==> src/rtl/obstacle_spawner.sv <==
// obstacle_spawner -- side-scroller obstacle generator.
// Waits a pseudo-random gap, spawns one obstacle at the right screen edge,
// scrolls it left once per frame tick and retires it at the left edge,
// counting retired obstacles as the score. A collision freezes the game
// until the next start request.
// Optional feature: define OBS_SPEEDUP_EN to raise the scroll step by one
// on every 8th retired obstacle, saturating at STEP_MAX. Without it the
// step is the constant STEP_INIT.
module obstacle_spawner #(
  parameter int SCREEN_W  = 640,
  parameter int STEP_INIT = 2,
  parameter int STEP_MAX  = 8,
  parameter int GAP_MIN   = 32
) (
  input  logic        clk,
  input  logic        rst,
  input  logic        tick,
  input  logic        start,
  input  logic        collided,
  output logic [10:0] ObsX,
  output logic [6:0]  ObsH,
  output logic [7:0]  ObsW,
  output logic        obs_valid,
  output logic        passed,
  output logic [15:0] score,
  output logic        halted
);

  typedef enum logic [2:0] {
    S_IDLE,
    S_GAP,
    S_SPAWN,
    S_MOVE,
    S_HALT
  } state_t;

  localparam logic [10:0] SPAWN_X     = 11'(SCREEN_W);
  localparam logic [10:0] STEP_INIT_V = 11'(STEP_INIT);
  localparam logic [7:0]  GAP_MIN_V   = 8'(GAP_MIN);
  localparam logic [15:0] LFSR_SEED   = 16'hACE1;
  localparam logic [15:0] SCORE_MAX   = 16'hFFFF;

  state_t      state_q, state_d;
  logic [7:0]  gap_cnt_q, gap_cnt_d;
  logic [15:0] lfsr_q, lfsr_d;
  logic [10:0] obs_x_q, obs_x_d;
  logic [6:0]  obs_h_q, obs_h_d;
  logic [7:0]  obs_w_q, obs_w_d;
  logic        obs_valid_q, obs_valid_d;
  logic        passed_q, passed_d;
  logic [15:0] score_q, score_d;
  logic        halted_q, halted_d;

  logic        lfsr_fb;
  logic [7:0]  gap_load;
  logic [15:0] score_inc;
  logic        score_rolls;
  logic [10:0] step_v;

`ifdef OBS_SPEEDUP_EN
  localparam logic [10:0] STEP_MAX_V = 11'(STEP_MAX);

  logic [10:0] step_q, step_d;

  assign step_v = step_q;
`else
  assign step_v = STEP_INIT_V;
`endif

  // Feedback of the Fibonacci LFSR (taps 16/14/13/11), the new gap length
  // and the saturating score increment are shared by several transitions.
  assign lfsr_fb     = lfsr_q[15] ^ lfsr_q[13] ^ lfsr_q[12] ^ lfsr_q[10];
  assign gap_load    = GAP_MIN_V + 8'(lfsr_q[4:0]);
  assign score_inc   = (score_q == SCORE_MAX) ? score_q : score_q + 16'd1;
  assign score_rolls = (score_q != SCORE_MAX) && (score_inc[2:0] == 3'd0);

  // The random source advances on each frame tick unless the game is frozen.
  always_comb begin
    lfsr_d = lfsr_q;
    if (tick && (state_q != S_HALT)) begin
      lfsr_d = {lfsr_q[14:0], lfsr_fb};
    end
  end

  // Next-state and datapath updates for the spawn / move / retire cycle.
  always_comb begin
    state_d     = state_q;
    gap_cnt_d   = gap_cnt_q;
    obs_x_d     = obs_x_q;
    obs_h_d     = obs_h_q;
    obs_w_d     = obs_w_q;
    obs_valid_d = obs_valid_q;
    passed_d    = 1'b0;
    score_d     = score_q;
    halted_d    = halted_q;
`ifdef OBS_SPEEDUP_EN
    step_d      = step_q;
`endif

    case (state_q)
      S_IDLE: begin
        if (start) begin
          state_d   = S_GAP;
          gap_cnt_d = gap_load;
          score_d   = 16'd0;
`ifdef OBS_SPEEDUP_EN
          step_d    = STEP_INIT_V;
`endif
        end
      end

      S_GAP: begin
        if (collided) begin
          state_d  = S_HALT;
          halted_d = 1'b1;
        end else if (tick) begin
          gap_cnt_d = gap_cnt_q - 8'd1;
          if (gap_cnt_q == 8'd1) begin
            state_d = S_SPAWN;
          end
        end
      end

      S_SPAWN: begin
        if (collided) begin
          state_d  = S_HALT;
          halted_d = 1'b1;
        end else begin
          state_d     = S_MOVE;
          obs_x_d     = SPAWN_X;
          obs_valid_d = 1'b1;
          case (lfsr_q[1:0])
            2'b00:   begin obs_h_d = 7'd35; obs_w_d = 8'd17; end
            2'b01:   begin obs_h_d = 7'd50; obs_w_d = 8'd25; end
            2'b10:   begin obs_h_d = 7'd35; obs_w_d = 8'd51; end
            default: begin obs_h_d = 7'd50; obs_w_d = 8'd75; end
          endcase
        end
      end

      S_MOVE: begin
        if (collided) begin
          state_d  = S_HALT;
          halted_d = 1'b1;
        end else if (tick) begin
          if (obs_x_q >= step_v) begin
            obs_x_d = obs_x_q - step_v;
          end else begin
            state_d     = S_GAP;
            obs_x_d     = 11'd0;
            obs_valid_d = 1'b0;
            passed_d    = 1'b1;
            score_d     = score_inc;
            gap_cnt_d   = gap_load;
`ifdef OBS_SPEEDUP_EN
            if (score_rolls && (step_q < STEP_MAX_V)) begin
              step_d = step_q + 11'd1;
            end
`endif
          end
        end
      end

      S_HALT: begin
        if (start) begin
          state_d     = S_GAP;
          gap_cnt_d   = gap_load;
          score_d     = 16'd0;
          obs_valid_d = 1'b0;
          halted_d    = 1'b0;
`ifdef OBS_SPEEDUP_EN
          step_d      = STEP_INIT_V;
`endif
        end
      end

      default: begin
        state_d = S_IDLE;
      end
    endcase
  end

  // State and datapath registers; reset discards any obstacle in flight.
  always_ff @(posedge clk or posedge rst) begin
    if (rst) begin
      state_q     <= S_IDLE;
      gap_cnt_q   <= 8'd0;
      lfsr_q      <= LFSR_SEED;
      obs_x_q     <= 11'd0;
      obs_h_q     <= 7'd0;
      obs_w_q     <= 8'd0;
      obs_valid_q <= 1'b0;
      passed_q    <= 1'b0;
      score_q     <= 16'd0;
      halted_q    <= 1'b0;
    end else begin
      state_q     <= state_d;
      gap_cnt_q   <= gap_cnt_d;
      lfsr_q      <= lfsr_d;
      obs_x_q     <= obs_x_d;
      obs_h_q     <= obs_h_d;
      obs_w_q     <= obs_w_d;
      obs_valid_q <= obs_valid_d;
      passed_q    <= passed_d;
      score_q     <= score_d;
      halted_q    <= halted_d;
    end
  end

`ifdef OBS_SPEEDUP_EN
  // Scroll step register, only present when the speedup feature is built in.
  always_ff @(posedge clk or posedge rst) begin
    if (rst) begin
      step_q <= STEP_INIT_V;
    end else begin
      step_q <= step_d;
    end
  end
`else
  // The rolling indication only matters when the step can change.
  logic unused_roll;
  assign unused_roll = score_rolls;
`endif

  assign ObsX      = obs_x_q;
  assign ObsH      = obs_h_q;
  assign ObsW      = obs_w_q;
  assign obs_valid = obs_valid_q;
  assign passed    = passed_q;
  assign score     = score_q;
  assign halted    = halted_q;

endmodule

==> config.mk <==
export PLATFORM = ihp-sg13g2
export DESIGN_NAME = obstacle_spawner
export DESIGN_NICKNAME = d
export VERILOG_FILES = /design/src/rtl/obstacle_spawner.sv
export SDC_FILE = /design/constraint.sdc
export NUM_CORES = 1
export LEC_CHECK = 0
export BUFFER_PORTS_ARGS = -buffer_cell sg13g2_buf_4
export CAP_MARGIN = 15
export CORE_MARGIN = 22
export CORE_UTILIZATION = 57
export CTS_CLUSTER_DIAMETER = 50
export CTS_CLUSTER_SIZE = 6
export DETAILED_ROUTE_END_ITERATION = 8
export PLACE_DENSITY = 0.82
export SLEW_MARGIN = 20
export SYNTH_ARGS = -nofsm -noshare
export SYNTH_HDL_FRONTEND = slang
export SYNTH_SLANG_ARGS = --single-unit
==> constraint.sdc <==
create_clock -name clk -period 1.92 [get_ports clk]
set_input_delay 0.288 -clock clk [delete_from_list [all_inputs] [get_ports clk]]
set_output_delay 0.288 -clock clk [all_outputs]
set_load 0.05 [all_outputs]
==> results_dict.tcl, run 1 <==
set metrics [dict create \
    status "complete, but fails checks" \
    violations "fanout limit" \
    h-tree-depth 4 \
    antenna_found_initial 0 \
    cp_common_cell "buf_1" \
    crit_chain "buf_1 > nor2b_1 > nand4_1 > buf_1 > nor4_1 > nand3_1 > o21ai_1" \
    overflow 0 \
    drtIter0Drc 162 \
    startpoint "state_q[2]$_DFFE_PP0P_" \
    synth_largest_area_cell "dfrbpq_1" \
    cts_tree "done" \
    grt_max_degree 17 \
    timing.rr.start "state_q[2]$_DFFE_PP0P_" \
    core_sq_um 9950 \
    cp_slowest_cell "nand4_1" \
    synth_area_leaders "dfrbpq_1 53%, o21ai_1 7.4%, nand2_1 4.3%" \
    antennaDiodeCount 0 \
    syn-cell-area_sq_um 5880 \
    synth_ff_type "dfrbpq_1" \
    clock_sinks 63 \
    skew_ps 7.10 \
    synth_common_cells "63 x dfrbpq_1, 48 x o21ai_1, 35 x nand2_1" \
    postCtsHoldBufs 0 \
    slew_headroom 0.865 \
    ys_ff_latch 63 \
    ctsResizeCount 0 \
    vias 2769 \
    max_slew.worst_pin.slew_ps 338 \
    maxCapViolCount 0 \
    start_kind "flip-flop" \
    top_layer "Metal4" \
    metal4_length_microns 259 \
    die_w_microns 146 \
    power_density_nw_per_um2 554 \
    globalplace.congestion 0.530 \
    maxSlewViolCount 0 \
    cts_buffers 17 \
    hp-start "collided" \
    ys_seq_area_frac 0.525 \
    ioPinCount 50 \
    ir_drop_uv 4370 \
    final_nets 439 \
    fmax_mhz 700 \
    fanout_violations 1 \
    drc 0 \
    drive_gt1_frac 0.155 \
    via_per_inst 6.39 \
    grt_usage 0.0703 \
    cts_root_buf "buf_4" \
    die_area_sq_um 21200 \
    avgRoutedWirePerCell_microns 24.1 \
    synth_most_common_cell "dfrbpq_1" \
    setup_viol 0 \
    grt_pass1_wl_microns 17100 \
    synthCells 359 \
    path_max_fanout 7 \
    rsz0062_at_grt "no" \
    crit_type "reg -> reg" \
    period_share 0.744 \
    post-cts-setup-buffer-count 0 \
    syn_to_final_growth_pct 18.4 \
    grt_pass1_vias 2750 \
    cp.required_ps 2120 \
    wirelength_microns 10400 \
    finish.utilization 0.699 \
    postRouteAntennaNets 0 \
    metal2_length_microns 5490 \
    fin_crit_ps 1430 \
    cts_buffer_depth 2 \
    port_buffers 43 \
    r2r_cells 7 \
    yosysWarnings 1 \
    tns_ps 0 \
    fp-row-count 26 \
    clk_pin_slew_ps 30 \
    synthDistinctLibCells 34 \
    timing_hold_violations_final 0 \
    place_hpwl_microns 8120 \
    arrival_ps 1630 \
    initial_core_util 0.590 \
    dr.pass1.iters 4 \
    hold_class "in -> reg" \
    hold_depth 2 \
    holdPathEnd "state_q[1]$_DFFE_PP0P_" \
    r2r_end "score[15]$_DFFE_PP0P_" \
    n_tap_cell 0 \
    syn_area_per_cell_sq_um 16.4 \
    p_leak_nw 234 \
    r2r_slack_ps 490 \
    synth_top_area_share 0.525 \
    slowest_delay_ps 260 \
    wl_metal3_microns 4680 \
    end_kind "flip-flop" \
    die_y_microns 146 \
    clk_latency_ps 330 \
]
-- worst max-delay path: cells and delay by family, from the launching register on --
family | cells | cell delay (ps)
simple gates | 4 | 720
buf+inv | 2 | 300
flops | 1 | 230
compound gates | 1 | 50
-- per-layer routing --
layer,vias up,track usage
Metal5,-,0
Metal4,0,0
Metal3,52,0.110
Metal2,1280,0.180
Metal1,1437,-
-- per-stage QoR --
step | power, mW | std cells | cell area, sq um | setup WS (ps) | hold WS [ps]
after detailed placement | 2.90 | 415 | 6560 | 482 | 277
after floorplan | 2.70 | 364 | 5910 | 320 | 257
after global routing | 4.01 | 433 | 6960 | 356 | 87.8
after global placement | 2.86 | 415 | 6560 | 524 | 259
after CTS | 3.88 | 433 | 6960 | 508 | 96.6
final | 3.86 | 433 | 6960 | 492 | 108
-- sequential cells by signal, summed over array words and instances (netlist names) --
signal,flops
ObsW,4
ObsX,10
gap_cnt_q,8
obs_valid,1
ObsH,3
passed,1
halted,1
score,16
lfsr_q,16
state_q,3
-- layout make-up --
| type | count | area [sq um] |
|---|---|---|
| Clock buffer | 17 | 392 |
| Clock inverter | 1 | 5.44 |
| Fill cell | 468 | 3000 |
| Inverter | 24 | 131 |
| Multi-Input combinational cell | 246 | 2430 |
| Sequential cell | 63 | 3090 |
| Tie cell | 6 | 43.5 |
| Timing Repair Buffer | 76 | 864 |
-- worst max path at each step --
stage	to	slack [ps]
finish	score[15]$_DFFE_PP0P_	490
global route	score[8]$_DFFE_PP0P_	360
CTS	score[15]$_DFFE_PP0P_	510
detailed placement	gap_cnt_q[4]$_DFFE_PP0P_	480
global placement	score[12]$_DFFE_PP0P_	520
floorplan	ObsH[0]$_DFFE_PP0P_	320
-- power by group --
part | total (mW) | internal, mW | switching [mW]
Sequential | 2.28 | 2.13 | 0.155
Clock | 0.970 | 0.628 | 0.342
Combinational | 0.606 | 0.248 | 0.357
Total | 3.86 | 3.00 | 0.854
-- cell families (layout without fill, tap and decap cells) --
kind of cell | after synthesis | count (layout) | share of synthesized area
buf+inv | 49 | 118 | 0.0593
other cells | 1 | 6 | 0.00124
flops | 63 | 63 | 0.525
mux | 10 | 10 | 0.0309
xor+xnor | 3 | 3 | 0.00741
simple gates | 142 | 142 | 0.224
compound gates | 91 | 91 | 0.152
-- cells in the final DEF (no fill, tap or decap), types with 2 or more instances in the layout --
master / n
nor3_1: 10
nor2b_1: 5
nand3b_1: 6
or3_1: 2
a221oi_1: 2
buf_4: 44
and4_1: 3
a21oi_1: 22
nor2_1: 21
buf_8: 16
tielo: 6
and2_1: 11
or3_2: 2
inv_1: 25
nand2b_1: 10
a22oi_1: 7
or2_1: 4
nand2_1: 35
nor4_1: 8
o21ai_1: 48
buf_1: 33
a21o_1: 12
mux2_1: 10
xnor2_1: 3
nand3_1: 9
nand4_1: 8
or4_1: 2
dfrbpq_1: 63
Note: power is estimated with default switching activity, not from simulation.
==> run 2, diff against run 1 <==
--- a/config.mk
+++ b/config.mk
@@ -8,11 +8,11 @@
 export BUFFER_PORTS_ARGS = -buffer_cell sg13g2_buf_4
 export CAP_MARGIN = 15
 export CORE_MARGIN = 22
-export CORE_UTILIZATION = 57
+export CORE_UTILIZATION = 52
 export CTS_CLUSTER_DIAMETER = 50
 export CTS_CLUSTER_SIZE = 6
 export DETAILED_ROUTE_END_ITERATION = 8
-export PLACE_DENSITY = 0.82
+export PLACE_DENSITY = 0.78
 export SLEW_MARGIN = 20
 export SYNTH_ARGS = -nofsm -noshare
 export SYNTH_HDL_FRONTEND = slang
==> constraint.sdc (replaced) <==
create_clock -name clk -period 1.3 [get_ports clk]
set_input_delay 0.195 -clock clk [delete_from_list [all_inputs] [get_ports clk]]
set_output_delay 0.195 -clock clk [all_outputs]
set_load 0.05 [all_outputs]
==> results_dict.tcl, run 2 (synthesis results as in run 1) <==
set metrics [dict create \
    antennaDiodeCount 0 \
    cp_slowest_cell "dfrbpq_2" \
    postRouteAntennaNets 0 \
    status "complete, but fails checks" \
    syn_to_final_growth_pct 24.4 \
    clk_pin_slew_ps 30 \
    hp-start "collided" \
    drc 0 \
    skew_ps 6.38 \
    via_per_inst 6.18 \
    ioPinCount 50 \
    cts_buffer_depth 2 \
    postPlaceCellArea_sq_um 6750 \
    maxCapViolCount 0 \
    rsz0062_at_grt "yes" \
    h-tree-depth 4 \
    tns_ps 0 \
    layout_common_cells "58 x dfrbpq_1, 54 x buf_1, 48 x o21ai_1" \
    avgRoutedWirePerCell_microns 24.1 \
    n_tap_cell 0 \
    cts_buffers 17 \
    drive_gt1_frac 0.193 \
    slew_headroom 0.880 \
    cp.required_ps 1510 \
    hold_class "in -> reg" \
    fin_ws_ps 70.3 \
    worst_hold_slack_ps 19.1 \
    wirelength_microns 11200 \
    port_buffers 43 \
    fin_crit_ps 1230 \
    fin_cells 466 \
    fanout_violations 1 \
    slowest_delay_ps 210 \
    globalplace.congestion 0.473 \
    initial_core_util 0.543 \
    startpoint "ObsX[2]$_DFFE_PP0P_" \
    crit_type "reg -> reg" \
    power_density_nw_per_um2 810 \
    violations "fanout limit" \
    clk_latency_ps 330 \
    ir_drop_uv 8620 \
    dp_cells 430 \
    grt_pass1_vias 2848 \
    place_hpwl_microns 8590 \
    antenna_found_initial 0 \
    crit_chain "nor4_2 > and3_1 > a221oi_1 > buf_4 > and2_1 > or3_1" \
    path_max_fanout 8 \
    dr.pass1.iters 4 \
    timing_hold_violations_final 0 \
    maxSlewViolCount 0 \
    die_w_microns 150 \
    die_y_microns 150 \
    grt_pass1_wl_microns 17800 \
    clock_sinks 63 \
    p_leak_nw 270 \
    max_slew.worst_pin.slew_ps 300 \
    power_mw 5.92 \
    die_area_sq_um 22600 \
    drtIter0Drc 183 \
    r2r_slack_ps 70 \
    overflow 0 \
    start_kind "flip-flop" \
    grt_max_degree 17 \
    postCtsHoldBufs 0 \
    timing.rr.start "ObsX[2]$_DFFE_PP0P_" \
    setup_viol 0 \
    cts_root_buf "buf_4" \
    vias 2881 \
    end_kind "flip-flop" \
    grt_usage 0.0709 \
    period_share 0.946 \
    place_ws_ps -3.18 \
    final_nets 458 \
    fp-row-count 27 \
    arrival_ps 1440 \
    cts_tree "done" \
    core_sq_um 10800 \
    finalInstanceArea_sq_um 7310 \
    finish.utilization 0.675 \
    layout_commonest_cell "dfrbpq_1" \
    fmax_mhz 813 \
]
run 2: layout make-up:
class / count / area, sq um
Clock inverter: 1 / 5.44
Timing Repair Buffer: 95 / 1080
Inverter: 24 / 132
Fill cell: 529 / 3520
Tie cell: 6 / 43.5
Clock buffer: 31 / 494
Sequential cell: 63 / 3100
Multi-Input combinational cell: 246 / 2460
run 2: worst max-delay path, delay by kind of cell (launching register included):
family / cells / cell delay (ps)
simple gates: 4 / 610
compound gates: 1 / 150
flops: 1 / 210
buf+inv: 1 / 140
run 2: repair_timing:
action | in CTS | in global routing
gates resized for setup | 1 | 4
pin swaps | 0 | 4
setup buffers | 0 | 4
endpoints found under the setup margin | 2 | 27
run 2: path summary, 6_finish.rpt:
kind	cells after the start	end
setup / recovery	6	gap_cnt_q[0]$_DFFE_PP0P_
hold / removal	2	state_q[1]$_DFFE_PP0P_
setup reg to reg	6	gap_cnt_q[0]$_DFFE_PP0P_
hold reg to reg	1	lfsr_q[8]$_DFFE_PP0P_
max in group asynchronous	4	score[1]$_DFFE_PP0P_
min in group asynchronous	2	ObsW[1]$_DFFE_PP0P_
run 2: power by group:
group / total (mW) / internal (mW) / switching [mW]
combinational: 0.937 / 0.391 / 0.546
clock: 1.62 / 1.05 / 0.570
sequential: 3.36 / 3.14 / 0.221
total: 5.92 / 4.58 / 1.34
run 2: metal layers:
| metal | vias up | track usage | wire length [microns] |
|---|---|---|---|
| Metal1 | 1482 | - | - |
| Metal2 | 1318 | 0.183 | 5840 |
| Metal3 | 81 | 0.108 | 4970 |
| Metal4 | 0 | 0.00189 | 397 |
| Metal5 | - | 0 | 0 |
==> run 3, diff against run 2 <==
--- a/config.mk
+++ b/config.mk
@@ -5,14 +5,14 @@
 export SDC_FILE = /design/constraint.sdc
 export NUM_CORES = 1
 export LEC_CHECK = 0
+export ABC_AREA = 1
 export BUFFER_PORTS_ARGS = -buffer_cell sg13g2_buf_4
-export CAP_MARGIN = 15
 export CORE_MARGIN = 22
-export CORE_UTILIZATION = 52
+export CORE_UTILIZATION = 51
 export CTS_CLUSTER_DIAMETER = 50
 export CTS_CLUSTER_SIZE = 6
 export DETAILED_ROUTE_END_ITERATION = 8
-export PLACE_DENSITY = 0.78
+export PLACE_DENSITY = 0.77
 export SLEW_MARGIN = 20
 export SYNTH_ARGS = -nofsm -noshare
 export SYNTH_HDL_FRONTEND = slang
==> results_dict.tcl, run 3 <==
set metrics [dict create \
    grt_max_degree 17 \
    grt_pass1_vias 3007 \
    slowest_delay_ps 180 \
    cp_slowest_cell "dfrbpq_2" \
    layout_commonest_cell "buf_1" \
    synth_ff_type "dfrbpq_1" \
    p_leak_nw 252 \
    avgRoutedWirePerCell_microns 22.1 \
    antenna_found_initial 0 \
    fillers 498 \
    cts_buffer_depth 2 \
    crit_type "reg -> reg" \
    cts_root_buf "buf_4" \
    synth_largest_area_cell "dfrbpq_1" \
    fin_ws_ps -247 \
    clk_pin_slew_ps 30 \
    path_max_fanout 7 \
    fp-row-count 27 \
    status "complete, but fails checks" \
    drive_gt1_frac 0.257 \
    cts_tree "done" \
    regArea_sq_um 3090 \
    die_w_microns 150 \
    place_ws_ps -250 \
    worst_hold_slack_ps 95.2 \
    period_share 1.19 \
    dr.pass1.iters 4 \
    violations "fanout limit, setup timing" \
    ir_drop_uv 9910 \
    core_sq_um 10800 \
    grt_usage 0.0762 \
    r2r_slack_ps -250 \
    clk_latency_ps 330 \
    postPlaceCellArea_sq_um 6870 \
    tns_ps -5500 \
    n_tap_cell 0 \
    ys_seq_area_frac 0.537 \
    cts_buffers 17 \
    crit_chain "nor3_2 > nand2b_1 > nor2_1 > nand2b_1 > nor4_2 > nand2_1 > nand2_2 > nand2_2 > nor2_2 > nand2_2 > nand2_2 > buf_8 > nand2_2 > nand2_2" \
    wirelength_microns 11800 \
    syn_area_per_cell_sq_um 14.9 \
    setup_viol 33 \
    h-tree-depth 4 \
    ys_ff_latch 63 \
    layout_common_cells "85 x buf_1, 60 x dfrbpq_1, 48 x inv_1, 48 x nand2_1, 45 x buf_4" \
    timing_hold_violations_final 0 \
    drc 0 \
    synth_common_cells "69 x nand2_1, 63 x dfrbpq_1, 51 x inv_1" \
    die_area_sq_um 22500 \
    dp_cells 481 \
    rsz0062_at_grt "yes" \
    vias 2984 \
    via_per_inst 5.59 \
    final_nets 526 \
    ioPinCount 50 \
    maxSlewViolCount 0 \
    synth_area_leaders "dfrbpq_1 54%, nand2_1 8.7%, o21ai_1 6.2%" \
    skew_ps 5.76 \
    drtIter0Drc 200 \
    syn_to_final_growth_pct 34.4 \
    cp_common_cell "nand2_2" \
    multi_input_area_sq_um 2360 \
    fmax_mhz 646 \
    fin_crit_ps 1550 \
    synthCells 386 \
    die_y_microns 150 \
    yosysWarnings 1 \
    overflow 0 \
    port_buffers 43 \
    power_density_nw_per_um2 1110 \
    fin_cells 534 \
    synth_most_common_cell "nand2_1" \
    fanout_violations 1 \
    max_slew.worst_pin.slew_ps 260 \
    synthDistinctLibCells 24 \
    arrival_ps 1750 \
    initial_core_util 0.531 \
    finalInstanceArea_sq_um 7730 \
    syn-cell-area_sq_um 5750 \
    globalplace.congestion 0.496 \
    maxCapViolCount 0 \
    slew_headroom 0.896 \
    postRouteAntennaNets 0 \
    hold_class "in -> reg" \
    end_kind "flip-flop" \
    synth_top_area_share 0.537 \
    antennaDiodeCount 0 \
    place_hpwl_microns 8500 \
    clock_sinks 63 \
    start_kind "flip-flop" \
    grt_pass1_wl_microns 19000 \
    cp.required_ps 1510 \
]
## run 3: cell count changes after synthesis, moves of 10 or more
| cell | change |
|---|---|
| nand3_1 | +11 |
| nand2_2 | +12 |
| nor2_1 | +22 |
| nor3_1 | +10 |
| inv_1 | +27 |
| and2_1 | -11 |
| nand2_1 | +34 |
## run 3: metrics by stage
stage / utilization / total power, mW
floorplan: - / 5.54
global placement: 0.634 / 6.46
detailed placement: 0.634 / 6.56
CTS: 0.708 / 8.49
global route: 0.714 / 9.06
finish: 0.714 / 8.61
## run 3: path summary, 6_finish.rpt
path | from | to | cells after the start
worst min-delay path | collided | state_q[2]$_DFFE_PP0P_ | 3
min in group asynchronous | rst | score[12]$_DFFE_PP0P_ | 2
worst max-delay path | ObsX[1]$_DFFE_PP0P_ | score[6]$_DFFE_PP0P_ | 14
worst max register to register | ObsX[1]$_DFFE_PP0P_ | score[6]$_DFFE_PP0P_ | 14
worst min register to register | lfsr_q[14]$_DFFE_PP0P_ | lfsr_q[15]$_DFFE_PP1P_ | 1
max in group asynchronous | rst | lfsr_q[6]$_DFFE_PP1P_ | 4
## run 3: cells by family after synthesis
logic type / count (synthesis) / synth area share
flip-flops: 63 / 0.537
other: 1 / 0.00126
XOR/XNOR: 6 / 0.0152
buffers and inverters: 72 / 0.0780
AO/OA/AOI/OAI: 56 / 0.0906
multiplexers: 3 / 0.00947
AND/OR/NAND/NOR: 185 / 0.269
## run 3: power by group
group | total [mW] | switching [mW] | internal [mW]
Combinational | 3.17 | 1.81 | 1.36
Sequential | 3.82 | 0.296 | 3.52
Clock | 1.62 | 0.576 | 1.05
## run 3: worst max-delay path: cells and delay by family (launching register included)
| family | cells | cell delay, ps |
|---|---|---|
| buffers and inverters | 1 | 110 |
| AND/OR/NAND/NOR | 13 | 1150 |
| flip-flops | 1 | 180 |
## run 3: cell type report
cell class | instances | area share
tie cells | 6 | 0.00564
clock inverters | 1 | 0.000705
flip-flops and latches | 63 | 0.400
multi-input cells | 250 | 0.306
clock buffers | 31 | 0.0639
inverters | 51 | 0.0373
repair buffers | 132 | 0.186
## run 3: routing by layer
| metal | part of all wire | wire, microns | GRT usage |
|---|---|---|---|
| Metal2 | 0.55 | 6510 | 0.214 |
| Metal3 | 0.38 | 4530 | 0.102 |
| Metal4 | 0.061 | 720 | 0.00440 |
| Metal5 | 0.0020 | 23 | 0 |
## run 3: repair_timing
| action | CTS | global route |
|---|---|---|
| pin swaps | 10 | 5 |
| endpoints found under the setup margin | 33 | 37 |
| hold buffers | 0 | 0 |
| resized for setup | 26 | 19 |
| setup buffers | 29 | 10 |
| cloned | 0 | 0 |
